## config.mk

```make
export PLATFORM = asap7
export DESIGN_NAME = multiword_comparator
export DESIGN_NICKNAME = d
export VERILOG_FILES = /design/src/rtl/multiword_comparator_pkg.sv /design/src/rtl/multiword_comparator_word_cmp.sv /design/src/rtl/multiword_comparator.sv
export SDC_FILE = /design/constraint.sdc
export NUM_CORES = 1
export LEC_CHECK = 0
export BUFFER_PORTS_ARGS = -buffer_cell BUFx3_ASAP7_75t_R
export CAP_MARGIN = 5
export CORE_UTILIZATION = 36
export CORNER = BC
export CTS_CLUSTER_SIZE = 10
export DETAILED_ROUTE_END_ITERATION = 6
export SLEW_MARGIN = 20
export SYNTH_ARGS = -nofsm -noshare
export SYNTH_HDL_FRONTEND = slang
export SYNTH_HIERARCHICAL = 1
export SYNTH_MINIMUM_KEEP_SIZE = 0
export SYNTH_SLANG_ARGS = --single-unit
```

## constraint.sdc

```tcl
# times in ps, capacitances in fF
create_clock -name clk -period 250 [get_ports clk]
set_input_delay 12.5 -clock clk [delete_from_list [all_inputs] [get_ports clk]]
set_output_delay 12.5 -clock clk [all_outputs]
set_load 2 [all_outputs]
```

## src/rtl/multiword_comparator_pkg.sv

```systemverilog
// Shared types for the multi-word comparator: FSM states, result encoding
// and the word-counter width helper.
package multiword_comparator_pkg;

  typedef enum logic [1:0] {
    IDLE    = 2'b00,
    COMPARE = 2'b01,
    DONE    = 2'b10
  } state_t;

  typedef enum logic [1:0] {
    EQ = 2'b00,
    GT = 2'b01,
    LT = 2'b10
  } result_t;

  // A single-word operand still needs a 1-bit counter.
  function automatic int cnt_width(input int words);
    return (words > 1) ? $clog2(words) : 1;
  endfunction

endpackage

```

## src/rtl/multiword_comparator_word_cmp.sv

```systemverilog
// Combinational single-word magnitude compare, two's-complement when
// is_signed is high.
module word_cmp #(
  parameter int WIDTH = 4
) (
  input  logic [WIDTH-1:0] a,
  input  logic [WIDTH-1:0] b,
  input  logic             is_signed,
  output logic             gt,
  output logic             lt,
  output logic             eq
);

  always_comb begin
    eq = (a == b);
    if (is_signed)
      gt = ($signed(a) > $signed(b));
    else
      gt = (a > b);
    lt = !gt && !eq;
  end

endmodule

```

## src/rtl/multiword_comparator.sv

```systemverilog
// Serial comparator: operands arrive one word per handshake, MSB word first;
// the first differing word decides the result.
module multiword_comparator
  import multiword_comparator_pkg::*;
#(
  parameter int WIDTH = 4,
  parameter int WORDS = 4
) (
  input  logic             clk,
  input  logic             rst,
  input  logic             start,
  input  logic             signed_mode,
  input  logic             in_valid,
  output logic             in_ready,
  input  logic [WIDTH-1:0] A,
  input  logic [WIDTH-1:0] B,
  output logic             busy,
  output logic             done,
  output logic             A_grt_B,
  output logic             A_less_B,
  output logic             A_eq_B
);

  localparam int CNT_W = cnt_width(WORDS);
  localparam logic [CNT_W-1:0] LAST = CNT_W'(WORDS - 1);

  state_t           state;
  logic [CNT_W-1:0] cnt;
  logic             signed_lat;
  logic             decided;
  result_t          decision;

  logic    w_gt, w_lt, w_eq;
  result_t final_res;

  // Only the MSB word carries the sign; lower words are plain magnitudes.
  word_cmp #(.WIDTH(WIDTH)) u_word_cmp (
    .a         (A),
    .b         (B),
    .is_signed (signed_lat && (cnt == '0)),
    .gt        (w_gt),
    .lt        (w_lt),
    .eq        (w_eq)
  );

  always_comb begin
    final_res = EQ;
    if (decided)
      final_res = decision;
    else if (w_gt)
      final_res = GT;
    else if (w_lt)
      final_res = LT;
  end

  always_ff @(posedge clk or posedge rst) begin
    if (rst) begin
      state      <= IDLE;
      cnt        <= '0;
      signed_lat <= 1'b0;
      decided    <= 1'b0;
      decision   <= EQ;
      busy       <= 1'b0;
      in_ready   <= 1'b0;
      done       <= 1'b0;
      A_grt_B    <= 1'b0;
      A_less_B   <= 1'b0;
      A_eq_B     <= 1'b0;
    end else begin
      unique case (state)
        IDLE: begin
          if (start) begin
            state      <= COMPARE;
            signed_lat <= signed_mode;
            cnt        <= '0;
            decided    <= 1'b0;
            decision   <= EQ;
            busy       <= 1'b1;
            in_ready   <= 1'b1;
          end
        end
        COMPARE: begin
          if (in_valid) begin
            if (!decided && !w_eq) begin
              decided  <= 1'b1;
              decision <= w_gt ? GT : LT;
            end
            // The flags are loaded from final_res so the last word can still decide.
            if (cnt == LAST) begin
              cnt      <= '0;
              state    <= DONE;
              busy     <= 1'b0;
              in_ready <= 1'b0;
              done     <= 1'b1;
              A_grt_B  <= (final_res == GT);
              A_less_B <= (final_res == LT);
              A_eq_B   <= (final_res == EQ);
            end else begin
              cnt <= cnt + 1'b1;
            end
          end
        end
        DONE: begin
          done  <= 1'b0;
          state <= IDLE;
        end
        default: begin
          state    <= IDLE;
          busy     <= 1'b0;
          in_ready <= 1'b0;
          done     <= 1'b0;
        end
      endcase
    end
  end

endmodule
```

==> flow_metrics.env, run 1 <==
export IMPL_status="completed"
export IMPL_yosysSeqAreaShare_pct=40.7
export IMPL_cts_clk_slew_worst_paths_ps=18
export IMPL_io_pins=19
export IMPL_h_tree_depth=1
export IMPL_vias_per_cell=5.02
export IMPL_fin_crit_ps=201
export IMPL_crit_cells=7
export IMPL_critPathKind="register to register"
export IMPL_clock_sinks=13
export IMPL_p_int_w=0.000253
export IMPL_syn_area_um2=12.1
export IMPL_first_global_vias=822
export IMPL_avgRoutedWirePerCell_um=1.17
export IMPL_crit_arrival_ps=217
export IMPL_post_route_period_util_pct=80.2
export IMPL_clk_latency_ps=31
export IMPL_cp_end_kind="register"
export IMPL_power_leakage_nw=7.68
export IMPL_fin_tns_setup_ps=0
export IMPL_cpPeakStageDelay_ps=57
export IMPL_synth_async_reset_ratio_pct=100
export IMPL_hold_class="input port to register"
export IMPL_min_from="in_valid"
export IMPL_grt_pass1_wl_um=339
export IMPL_path_delay_family="compound AO/OA/AOI/OAI gates"
export IMPL_drt_pass1_iterations=2
export IMPL_post_route_util_pct=48.7
export IMPL_drc=0
export IMPL_cts_resized=0
export IMPL_path_cells="AND3x1 > INVx1 > OA22x2 > AOI211x1 > OR3x1 > OA211x2 > AOI21x1"
export IMPL_worstSetupStartpointType="register"
export IMPL_timing_rr_start="cnt[0]"
export IMPL_multiInputGateArea_um2=5.88
export IMPL_worstPathRequired_ps=267
export IMPL_gp_congestion=0.477
export IMPL_die_h_um=7.80
export IMPL_crit_path_end="A_less_B"
export IMPL_seqPwrFrac_pct=41.2
export IMPL_maxSlewViolCount=0
export IMPL_setup_viol=0
export IMPL_power_per_cell_area_nw_per_um2=26200
export IMPL_clock_path_buffers=2
export IMPL_relSlewSlack_pct=74.6
export IMPL_layout_nets=140
export IMPL_ys_ff_latch=13
export IMPL_rows=21
export IMPL_synth_cell_types=27
export IMPL_synth_area_per_cell_um2=0.133
export IMPL_largestRegisters="cnt (2), decision (2), state (2)"
export IMPL_numCtsBuffers=3
export IMPL_drt_initial_drc_count=20
export IMPL_numPortBuffers=18
export IMPL_rr_worst_depth=7
export IMPL_cts_hold_fix_buffers=2
export IMPL_die_area_um2=60.9
export IMPL_combPwrFrac_pct=47.5
export IMPL_globalRoute_totalOverflow=0
export IMPL_cts_tree="done"
export IMPL_start_util_pct=37.3
export IMPL_hold_viol=0
export IMPL_p_sw_w=0.000161
export IMPL_drive_above_1_share_pct=34.1
export IMPL_worstPathMaxFanout=6
export IMPL_seq_area_um2=4.93
export IMPL_diodes=0
export IMPL_hpwl_um=167
export IMPL_grt_usage_pct=4.37
export IMPL_cpMaxStageDelayCell="DFFASRHQNx1"
export IMPL_ir_drop_uv=10100
export IMPL_n_fill_cell=182
export IMPL_routed_wl_um=197
export IMPL_final_cell_mix="24 x INVx1, 18 x BUFx3, 13 x DFFASRHQNx1, 13 x TIEHIx1"
export IMPL_rsz0062_at_grt="false"
export IMPL_root_buffer="BUFx2"
export IMPL_regToRegSetupSlack_ps=49
export IMPL_yosys_warnings=33
export IMPL_crit_buf_inv=1
export IMPL_critPathLaunch="cnt[0]"
export IMPL_syn_inst=91
export IMPL_switching_share_pct=38.8
export IMPL_final_antenna_net_count=0
export IMPL_ys_flop_type="DFFASRHQNx1"
export IMPL_cap_violations=0
export IMPL_postCtsSetupBuffers=0
export IMPL_rr_endpoint="A_less_B"
export IMPL_final_common_cell="INVx1"
export IMPL_clockPowerShare_pct=11.3
export IMPL_worst_pin_slew_ps=81.2
export IMPL_area_growth_syn_to_layout_pct=30.4
export IMPL_die_w_um=7.80
export IMPL_grt_max_degree=14
export IMPL_p_total_w=0.000413
export IMPL_fmax_mhz=4990
export IMPL_core_um2=32.5
export IMPL_vias=844
export IMPL_skew_ps=2.32
## power by group through the flow
stage | Combinational [W] | Sequential (W) | Clock [W]
after global routing | 0.000206 | 0.000173 | 0.0000502
after detailed placement | 0.000197 | 0.000173 | 0
final | 0.000196 | 0.000170 | 0.0000467
after CTS | 0.000199 | 0.000170 | 0.0000483
after floorplan | 0.000155 | 0.000168 | 0
after global placement | 0.000195 | 0.000173 | 0
## cell families (layout without fill, tap and decap cells)
logic type,after synthesis,count (layout),share of synthesized area (%)
AOI/OAI and AO/OA,27,27,27.3
buffers and inverters,27,50,10.5
and+or+nand+nor,19,19,15.6
DFF,13,13,40.7
xor gates and xnor gates,4,4,5.54
other,1,13,0.361
## how the worst min path moves through the flow
stage / to / slack (ps) / cells after the start
after global placement: state[0] / 31 / 2
after CTS: cnt[0] / 2 / 4
after global routing: cnt[0] / 2 / 4
after detailed placement: busy / 31 / 2
after floorplan: A_eq_B / 15 / 1
final: cnt[0] / 2 / 4
## cell usage after synthesis (2+ instances only)
cell,count,area share (%)
AND3x1,4,2.9
AO21x1,4,2.9
AOI21x1,4,3.9
DFFASRHQNx1,13,41
INVx1,24,8.7
NAND2x1,3,2.2
OA211x2,3,2.9
OA21x2,5,4.2
OA31x2,2,3.6
OAI21x1,5,4.8
OR3x1,6,4.3
XNOR2x1,2,2.9
XNOR2x2,2,2.6
## worst reg2reg max path, stage delays in order (launching register included)
cell and delay (ps):
DFFASRHQNx1 57, AND3x1 21, INVx1 7, OA22x2 18, AOI211x1 24, OR3x1 26, OA211x2 26, AOI21x1 9
## layout make-up
| class | instances | share of cell area, % |
|---|---|---|
| Multi-Input combinational cell | 50 | 37.2 |
| Clock buffer | 4 | 1.85 |
| Tap cell | 42 | 7.75 |
| Tie cell | 13 | 3.60 |
| Timing Repair Buffer | 20 | 10.9 |
| Sequential cell | 13 | 31.2 |
| Inverter | 26 | 7.56 |
## layer usage
metal / GRT usage, % / vias up / wire length (um)
M7: 0 / - / 0
M6: 0 / 0 / 0
M5: 2.02 / 0 / 5
M4: 1.74 / 4 / 17
M3: 9.21 / 35 / 99
M2: 8.47 / 453 / 75
M1: - / 352 / -
## through the flow
stage / std cells / cell area, um2 / setup slack, ps / hold WS, ps
3_3_place_gp: 162 / 15.4 / 55.9 / 30.8
2_1_floorplan: 103 / 12.6 / 60.3 / 15.1
6_report: 168 / 15.8 / 49.4 / 2.38
5_1_grt: 168 / 15.8 / 43.1 / 2.32
4_1_cts: 168 / 15.8 / 50.5 / 2.12
3_5_place_dp: 162 / 15.4 / 54.0 / 31.4
(Power assumes the default switching activity.)
==> run 2, diff against run 1 <==
clock period = 199 ps   (was 250 ps; I/O delays follow)
==> run 2 against run 1 <==
Net effect: via count increased by 1.2%; sequential share of layout area decreased by 0.34 points; flip-flop and latch count unchanged; combinational power increased by 36%; critical path depth increased by 1; clock skew decreased by 0.33 ps; worst setup slack got worse by 38 ps; clock power increased by 23%; critical path type unchanged.
==> flow_metrics.env, run 2 (synthesis gave the netlist of run 1 again) <==
export IMPL_largestRegisters="cnt (2), decision (2), state (2)"
export IMPL_grt_max_degree=14
export IMPL_power_per_cell_area_nw_per_um2=33100
export IMPL_status="completed"
export IMPL_drc=0
export IMPL_root_buffer="BUFx2"
export IMPL_regToRegSetupSlack_ps=12
export IMPL_worstPathMaxFanout=4
export IMPL_area_growth_syn_to_layout_pct=31.9
export IMPL_hold_viol=0
export IMPL_wl_m4_um=18
export IMPL_clock_sinks=13
export IMPL_hold_class="input port to register"
export IMPL_cts_tree="done"
export IMPL_fin_tns_setup_ps=0
export IMPL_fin_crit_ps=187
export IMPL_drive_above_1_share_pct=35.2
export IMPL_m3_length_um=92
export IMPL_timing_rr_start="signed_lat"
export IMPL_first_global_vias=854
export IMPL_avgRoutedWirePerCell_um=1.15
export IMPL_grt_pass1_wl_um=349
export IMPL_diodes=0
export IMPL_globalRoute_totalOverflow=0
export IMPL_critPathKind="register to register"
export IMPL_cap_violations=0
export IMPL_die_w_um=7.80
export IMPL_rr_worst_depth=8
export IMPL_setup_viol=0
export IMPL_clk_latency_ps=30
export IMPL_drt_pass1_iterations=2
export IMPL_die_h_um=7.80
export IMPL_rows=21
export IMPL_die_area_um2=60.9
export IMPL_rsz0062_at_grt="false"
export IMPL_routed_wl_um=196
export IMPL_worst_pin_slew_ps=80.7
export IMPL_vias_per_cell=5.02
export IMPL_routedLengthm2_um=78
export IMPL_ir_drop_uv=13200
export IMPL_numPortBuffers=18
export IMPL_worstPathRequired_ps=215
export IMPL_critPathLaunch="signed_lat"
export IMPL_core_um2=32.5
export IMPL_gp_congestion=0.478
export IMPL_cts_clk_slew_worst_paths_ps=17
export IMPL_final_antenna_net_count=0
export IMPL_numCtsBuffers=3
export IMPL_h_tree_depth=1
export IMPL_crit_arrival_ps=204
export IMPL_maxSlewViolCount=0
export IMPL_fmax_mhz=5330
export IMPL_layout_nets=142
export IMPL_post_route_period_util_pct=94.2
export IMPL_post_route_util_pct=49.2
export IMPL_final_cell_mix="24 x INVx1, 20 x BUFx3, 13 x DFFASRHQNx1, 13 x TIEHIx1"
export IMPL_clock_path_buffers=2
export IMPL_drt_initial_drc_count=28
export IMPL_whs_ps=1.71
export IMPL_crit_path_end="A_eq_B"
export IMPL_vias=854
export IMPL_worstSetupStartpointType="register"
export IMPL_grt_usage_pct=4.44
export IMPL_relSlewSlack_pct=74.8
export IMPL_rr_endpoint="A_eq_B"
export IMPL_skew_ps=1.99
export IMPL_cts_resized=0
export IMPL_io_pins=19
export IMPL_hpwl_um=167
export IMPL_start_util_pct=37.3
export IMPL_power_leakage_nw=7.84
export IMPL_final_common_cell="INVx1"
export IMPL_cp_end_kind="register"
## run 2: cell types whose count changed in the layout (fill, tap and decap cells not counted), sizes merged
cell / before / now
BUF: 24 / 26
## run 2: power breakdown
group	total [W]	leakage, nW	internal (W)	switching (W)
Clock	0.0000574	0.174	0.0000267	0.0000307
Sequential	0.000205	1.54	0.000164	0.0000410
Combinational	0.000266	6.12	0.000135	0.000131
## run 2: what timing repair did
item                                   in CTS  in global routing
setup buffers                               0                  0
endpoints found under the hold margin      14                  0
hold buffers                                2                  0
## run 2: layout make-up
cell class | instances | area (um2)
fillers | 185 | 16.5
well taps | 42 | 1.22
flip-flops and latches | 13 | 4.93
tie cells | 13 | 0.569
clock buffers | 4 | 0.292
multi-input cells | 50 | 5.88
repair buffers | 22 | 1.90
inverters | 26 | 1.20
## run 2: through the flow
stage | power [W] | area (um2) | std cells | setup WS, ps
3_5_place_dp | 0.000476 | 15.5 | 164 | 15.4
5_1_grt | 0.000551 | 16.0 | 170 | 5.59
4_1_cts | 0.000534 | 16.0 | 170 | 11.7
6_report | 0.000529 | 16.0 | 170 | 11.5
2_1_floorplan | 0.000406 | 12.6 | 103 | 9.35
3_3_place_gp | 0.000472 | 15.5 | 164 | 17.6
## run 2: layer usage
layer / GRT usage (%) / part of all wire (%)
M2: 9.64 / 40
M3: 8.57 / 47
M4: 1.74 / 9.2
M5: 2.02 / 3.1
M6: 0 / 0
M7: 0 / 0
## run 2: worst min-delay path by stage
stage                        start       end  slack, ps  cells past startpoint
after floorplan                rst    A_eq_B         13                      1
after global placement         rst  state[0]         28                      2
after detailed placement       rst  state[0]         28                      2
after CTS                 in_valid    cnt[0]        0.2                      4
after global routing      in_valid    cnt[0]        0.7                      4
final                     in_valid    cnt[0]          2                      4
## run 2: worst max-delay path, stage by stage (launching register included)
cell         delay, ps
DFFASRHQNx1         41
INVx1                9
AND3x1              15
INVx1                7
OA22x2              18
AOI211x1            24
OR3x1               25
OA211x2             26
AOI21x1              9
==> run 3, diff against run 2 <==
ABC_AREA = 1   (was not set)
==> run 3 against run 2 <==
Net effect: sequential share of layout area down 5.7 points; flip-flop and latch count unchanged; global-route usage about the same; total power is 19% higher; clock power up 54%; synthesized area increased by 31%; combinational power grew 32%; first-iteration DRC count decreased by 93%; clock-buffer cell count unchanged; register-to-register slack improved by 9.6 ps; highest routed layer unchanged.
==> flow_metrics.env, run 3 <==
export IMPL_status="completed"
export IMPL_skew_ps=2.02
export IMPL_core_um2=42.7
export IMPL_synth_area_per_cell_um2=0.124
export IMPL_grt_max_degree=14
export IMPL_maxSlewViolCount=0
export IMPL_layout_nets=177
export IMPL_drive_above_1_share_pct=25.2
export IMPL_start_util_pct=37.2
export IMPL_m3_length_um=117
export IMPL_syn_area_um2=15.9
export IMPL_synthAdderAreaFrac_pct=0
export IMPL_globalRoute_totalOverflow=0
export IMPL_hold_class="input port to register"
export IMPL_vias_per_cell=5.01
export IMPL_ir_drop_uv=3680
export IMPL_min_from="in_valid"
export IMPL_critPathKind="register to register"
export IMPL_relSlewSlack_pct=75.0
export IMPL_die_area_um2=74.7
export IMPL_drt_pass1_iterations=2
export IMPL_fmax_mhz=5620
export IMPL_hpwl_um=219
export IMPL_root_buffer="BUFx2"
export IMPL_ys_flop_type="DFFASRHQNx1"
export IMPL_synth_most_common_cell="INVx1"
export IMPL_worstSetupStartpointType="register"
export IMPL_routed_wl_um=249
export IMPL_yosysSeqAreaShare_pct=31.0
export IMPL_io_pins=19
export IMPL_synthTopCellsByCount="27 x INVx1, 22 x NAND2x1, 17 x NOR2x1"
export IMPL_clk_latency_ps=31
export IMPL_worst_pin_slew_ps=79.9
export IMPL_cap_violations=0
export IMPL_synth_comb_area_leader="simple AND/OR/NAND/NOR gates"
export IMPL_post_route_util_pct=45.8
export IMPL_worstPathRequired_ps=219
export IMPL_wl_m4_um=15
export IMPL_grt_usage_pct=4.40
export IMPL_avgRoutedWirePerCell_um=1.18
export IMPL_h_tree_depth=1
export IMPL_area_growth_syn_to_layout_pct=23.1
export IMPL_vias=1057
export IMPL_final_common_cell="INVx1"
export IMPL_rows=24
export IMPL_cts_clk_slew_worst_paths_ps=19
export IMPL_dp_cells=205
export IMPL_die_w_um=8.64
export IMPL_timing_rr_start="cnt[0]"
export IMPL_critPathLaunch="cnt[0]"
export IMPL_synth_cell_types=25
export IMPL_ys_ff_latch=13
export IMPL_power_per_cell_area_nw_per_um2=32200
export IMPL_first_global_vias=1039
export IMPL_rsz0062_at_grt="false"
export IMPL_fin_crit_ps=178
export IMPL_largestRegisters="cnt (2), decision (2), state (2)"
export IMPL_die_h_um=8.64
export IMPL_drc=0
export IMPL_setup_viol=0
export IMPL_crit_arrival_ps=197
export IMPL_numPortBuffers=18
export IMPL_post_route_period_util_pct=89.4
export IMPL_drt_initial_drc_count=2
export IMPL_synth_simple_area_share_pct=34.0
export IMPL_yosys_warnings=33
export IMPL_cp_end_kind="register"
export IMPL_synth_async_reset_ratio_pct=100
export IMPL_final_cells=211
export IMPL_final_antenna_net_count=0
export IMPL_worstPathMaxFanout=3
export IMPL_cts_tree="done"
export IMPL_clock_path_buffers=2
export IMPL_synth_top_cell_by_area="DFFASRHQNx1"
export IMPL_final_cell_mix="27 x INVx1, 22 x NAND2x1, 20 x BUFx3"
export IMPL_hold_viol=0
export IMPL_routedLengthm2_um=107
export IMPL_numCtsBuffers=3
export IMPL_clock_sinks=13
export IMPL_syn_inst=128
export IMPL_power_leakage_nw=10.1
export IMPL_synth_top_cells_by_area="DFFASRHQNx1 31%, NAND2x1 12%, OAI21x1 10%"
export IMPL_n_fill_cell=237
export IMPL_diodes=0
export IMPL_gp_congestion=0.492
export IMPL_grt_pass1_wl_um=430
export IMPL_synth_compound_area_share_pct=18.1
export IMPL_synth_top_area_share_pct=31.0
export IMPL_synth_xor_area_share_pct=4.13
export IMPL_fin_tns_setup_ps=0
==> run 3: final timing paths <==
path | end | slack [ps] | depth (start not counted)
max | A_eq_B | 21 | 9
min | state[0] | 0.09 | 3
max reg2reg | A_eq_B | 21 | 9
min reg2reg | done | 39 | 1
max in group asynchronous | state[0] | 179 | 3
min in group asynchronous | A_grt_B | 4 | 3
==> run 3: critical path: stages (launching register included) <==
cell	delay (ps)
DFFASRHQNx1	50
AND3x1	18
NAND2x1	12
INVx1	8
NAND2x1	12
AOI21x1	12
AND2x2	20
NOR2x1	13
OAI21x1	11
OAI21x1	10
==> run 3: cell type report <==
class / instances / area (um2) / share of cell area (%)
Multi-Input combinational cell: 82 / 8.94 / 45.7
Sequential cell: 13 / 4.93 / 25.2
Timing Repair Buffer: 22 / 1.90 / 9.69
Tap cell: 48 / 1.40 / 7.15
Inverter: 29 / 1.39 / 7.08
Tie cell: 13 / 0.569 / 2.91
Clock buffer: 4 / 0.452 / 2.31
==> run 3: cells by family (layout without fill, tap and decap cells) <==
kind of cell | Yosys count | after routing
compound gates | 25 | 25
xor+xnor | 4 | 4
buf+inv | 32 | 55
flops | 13 | 13
other cells | 1 | 13
simple gates | 53 | 53
==> run 3: timing repair <==
action	4_1_cts	5_1_grt
hold buffers	2	0
setup buffers	0	0
gates resized for setup	0	0
hold endpoints to repair	14	0
==> run 3: through the flow <==
stage / total power (W) / hold WS (ps) / instance area, um2 / setup slack [ps]
after floorplan: 0.000499 / 12.5 / 16.4 / 29.4
after global placement: 0.000543 / 24.0 / 19.0 / 24.2
after detailed placement: 0.000547 / 24.2 / 19.0 / 22.4
after CTS: 0.000637 / 0.231 / 19.6 / 20.8
after global routing: 0.000655 / 0.258 / 19.6 / 14.9
final: 0.000631 / 0.0938 / 19.6 / 21.1
==> run 3: where the power goes <==
| group | leakage (nW) | internal, W | switching [W] |
|---|---|---|---|
| registers | 1.46 | 0.000150 | 0.0000418 |
| logic | 8.26 | 0.000143 | 0.000207 |
| clock network | 0.359 | 0.0000540 | 0.0000346 |
==> run 3: per-layer routing <==
metal | GRT usage, % | share of wire, %
M6 | 0 | 0
M7 | 0 | 0
M3 | 8.89 | 47
M5 | 1.77 | 3.6
M2 | 9.42 | 43
M4 | 1.25 | 6.0
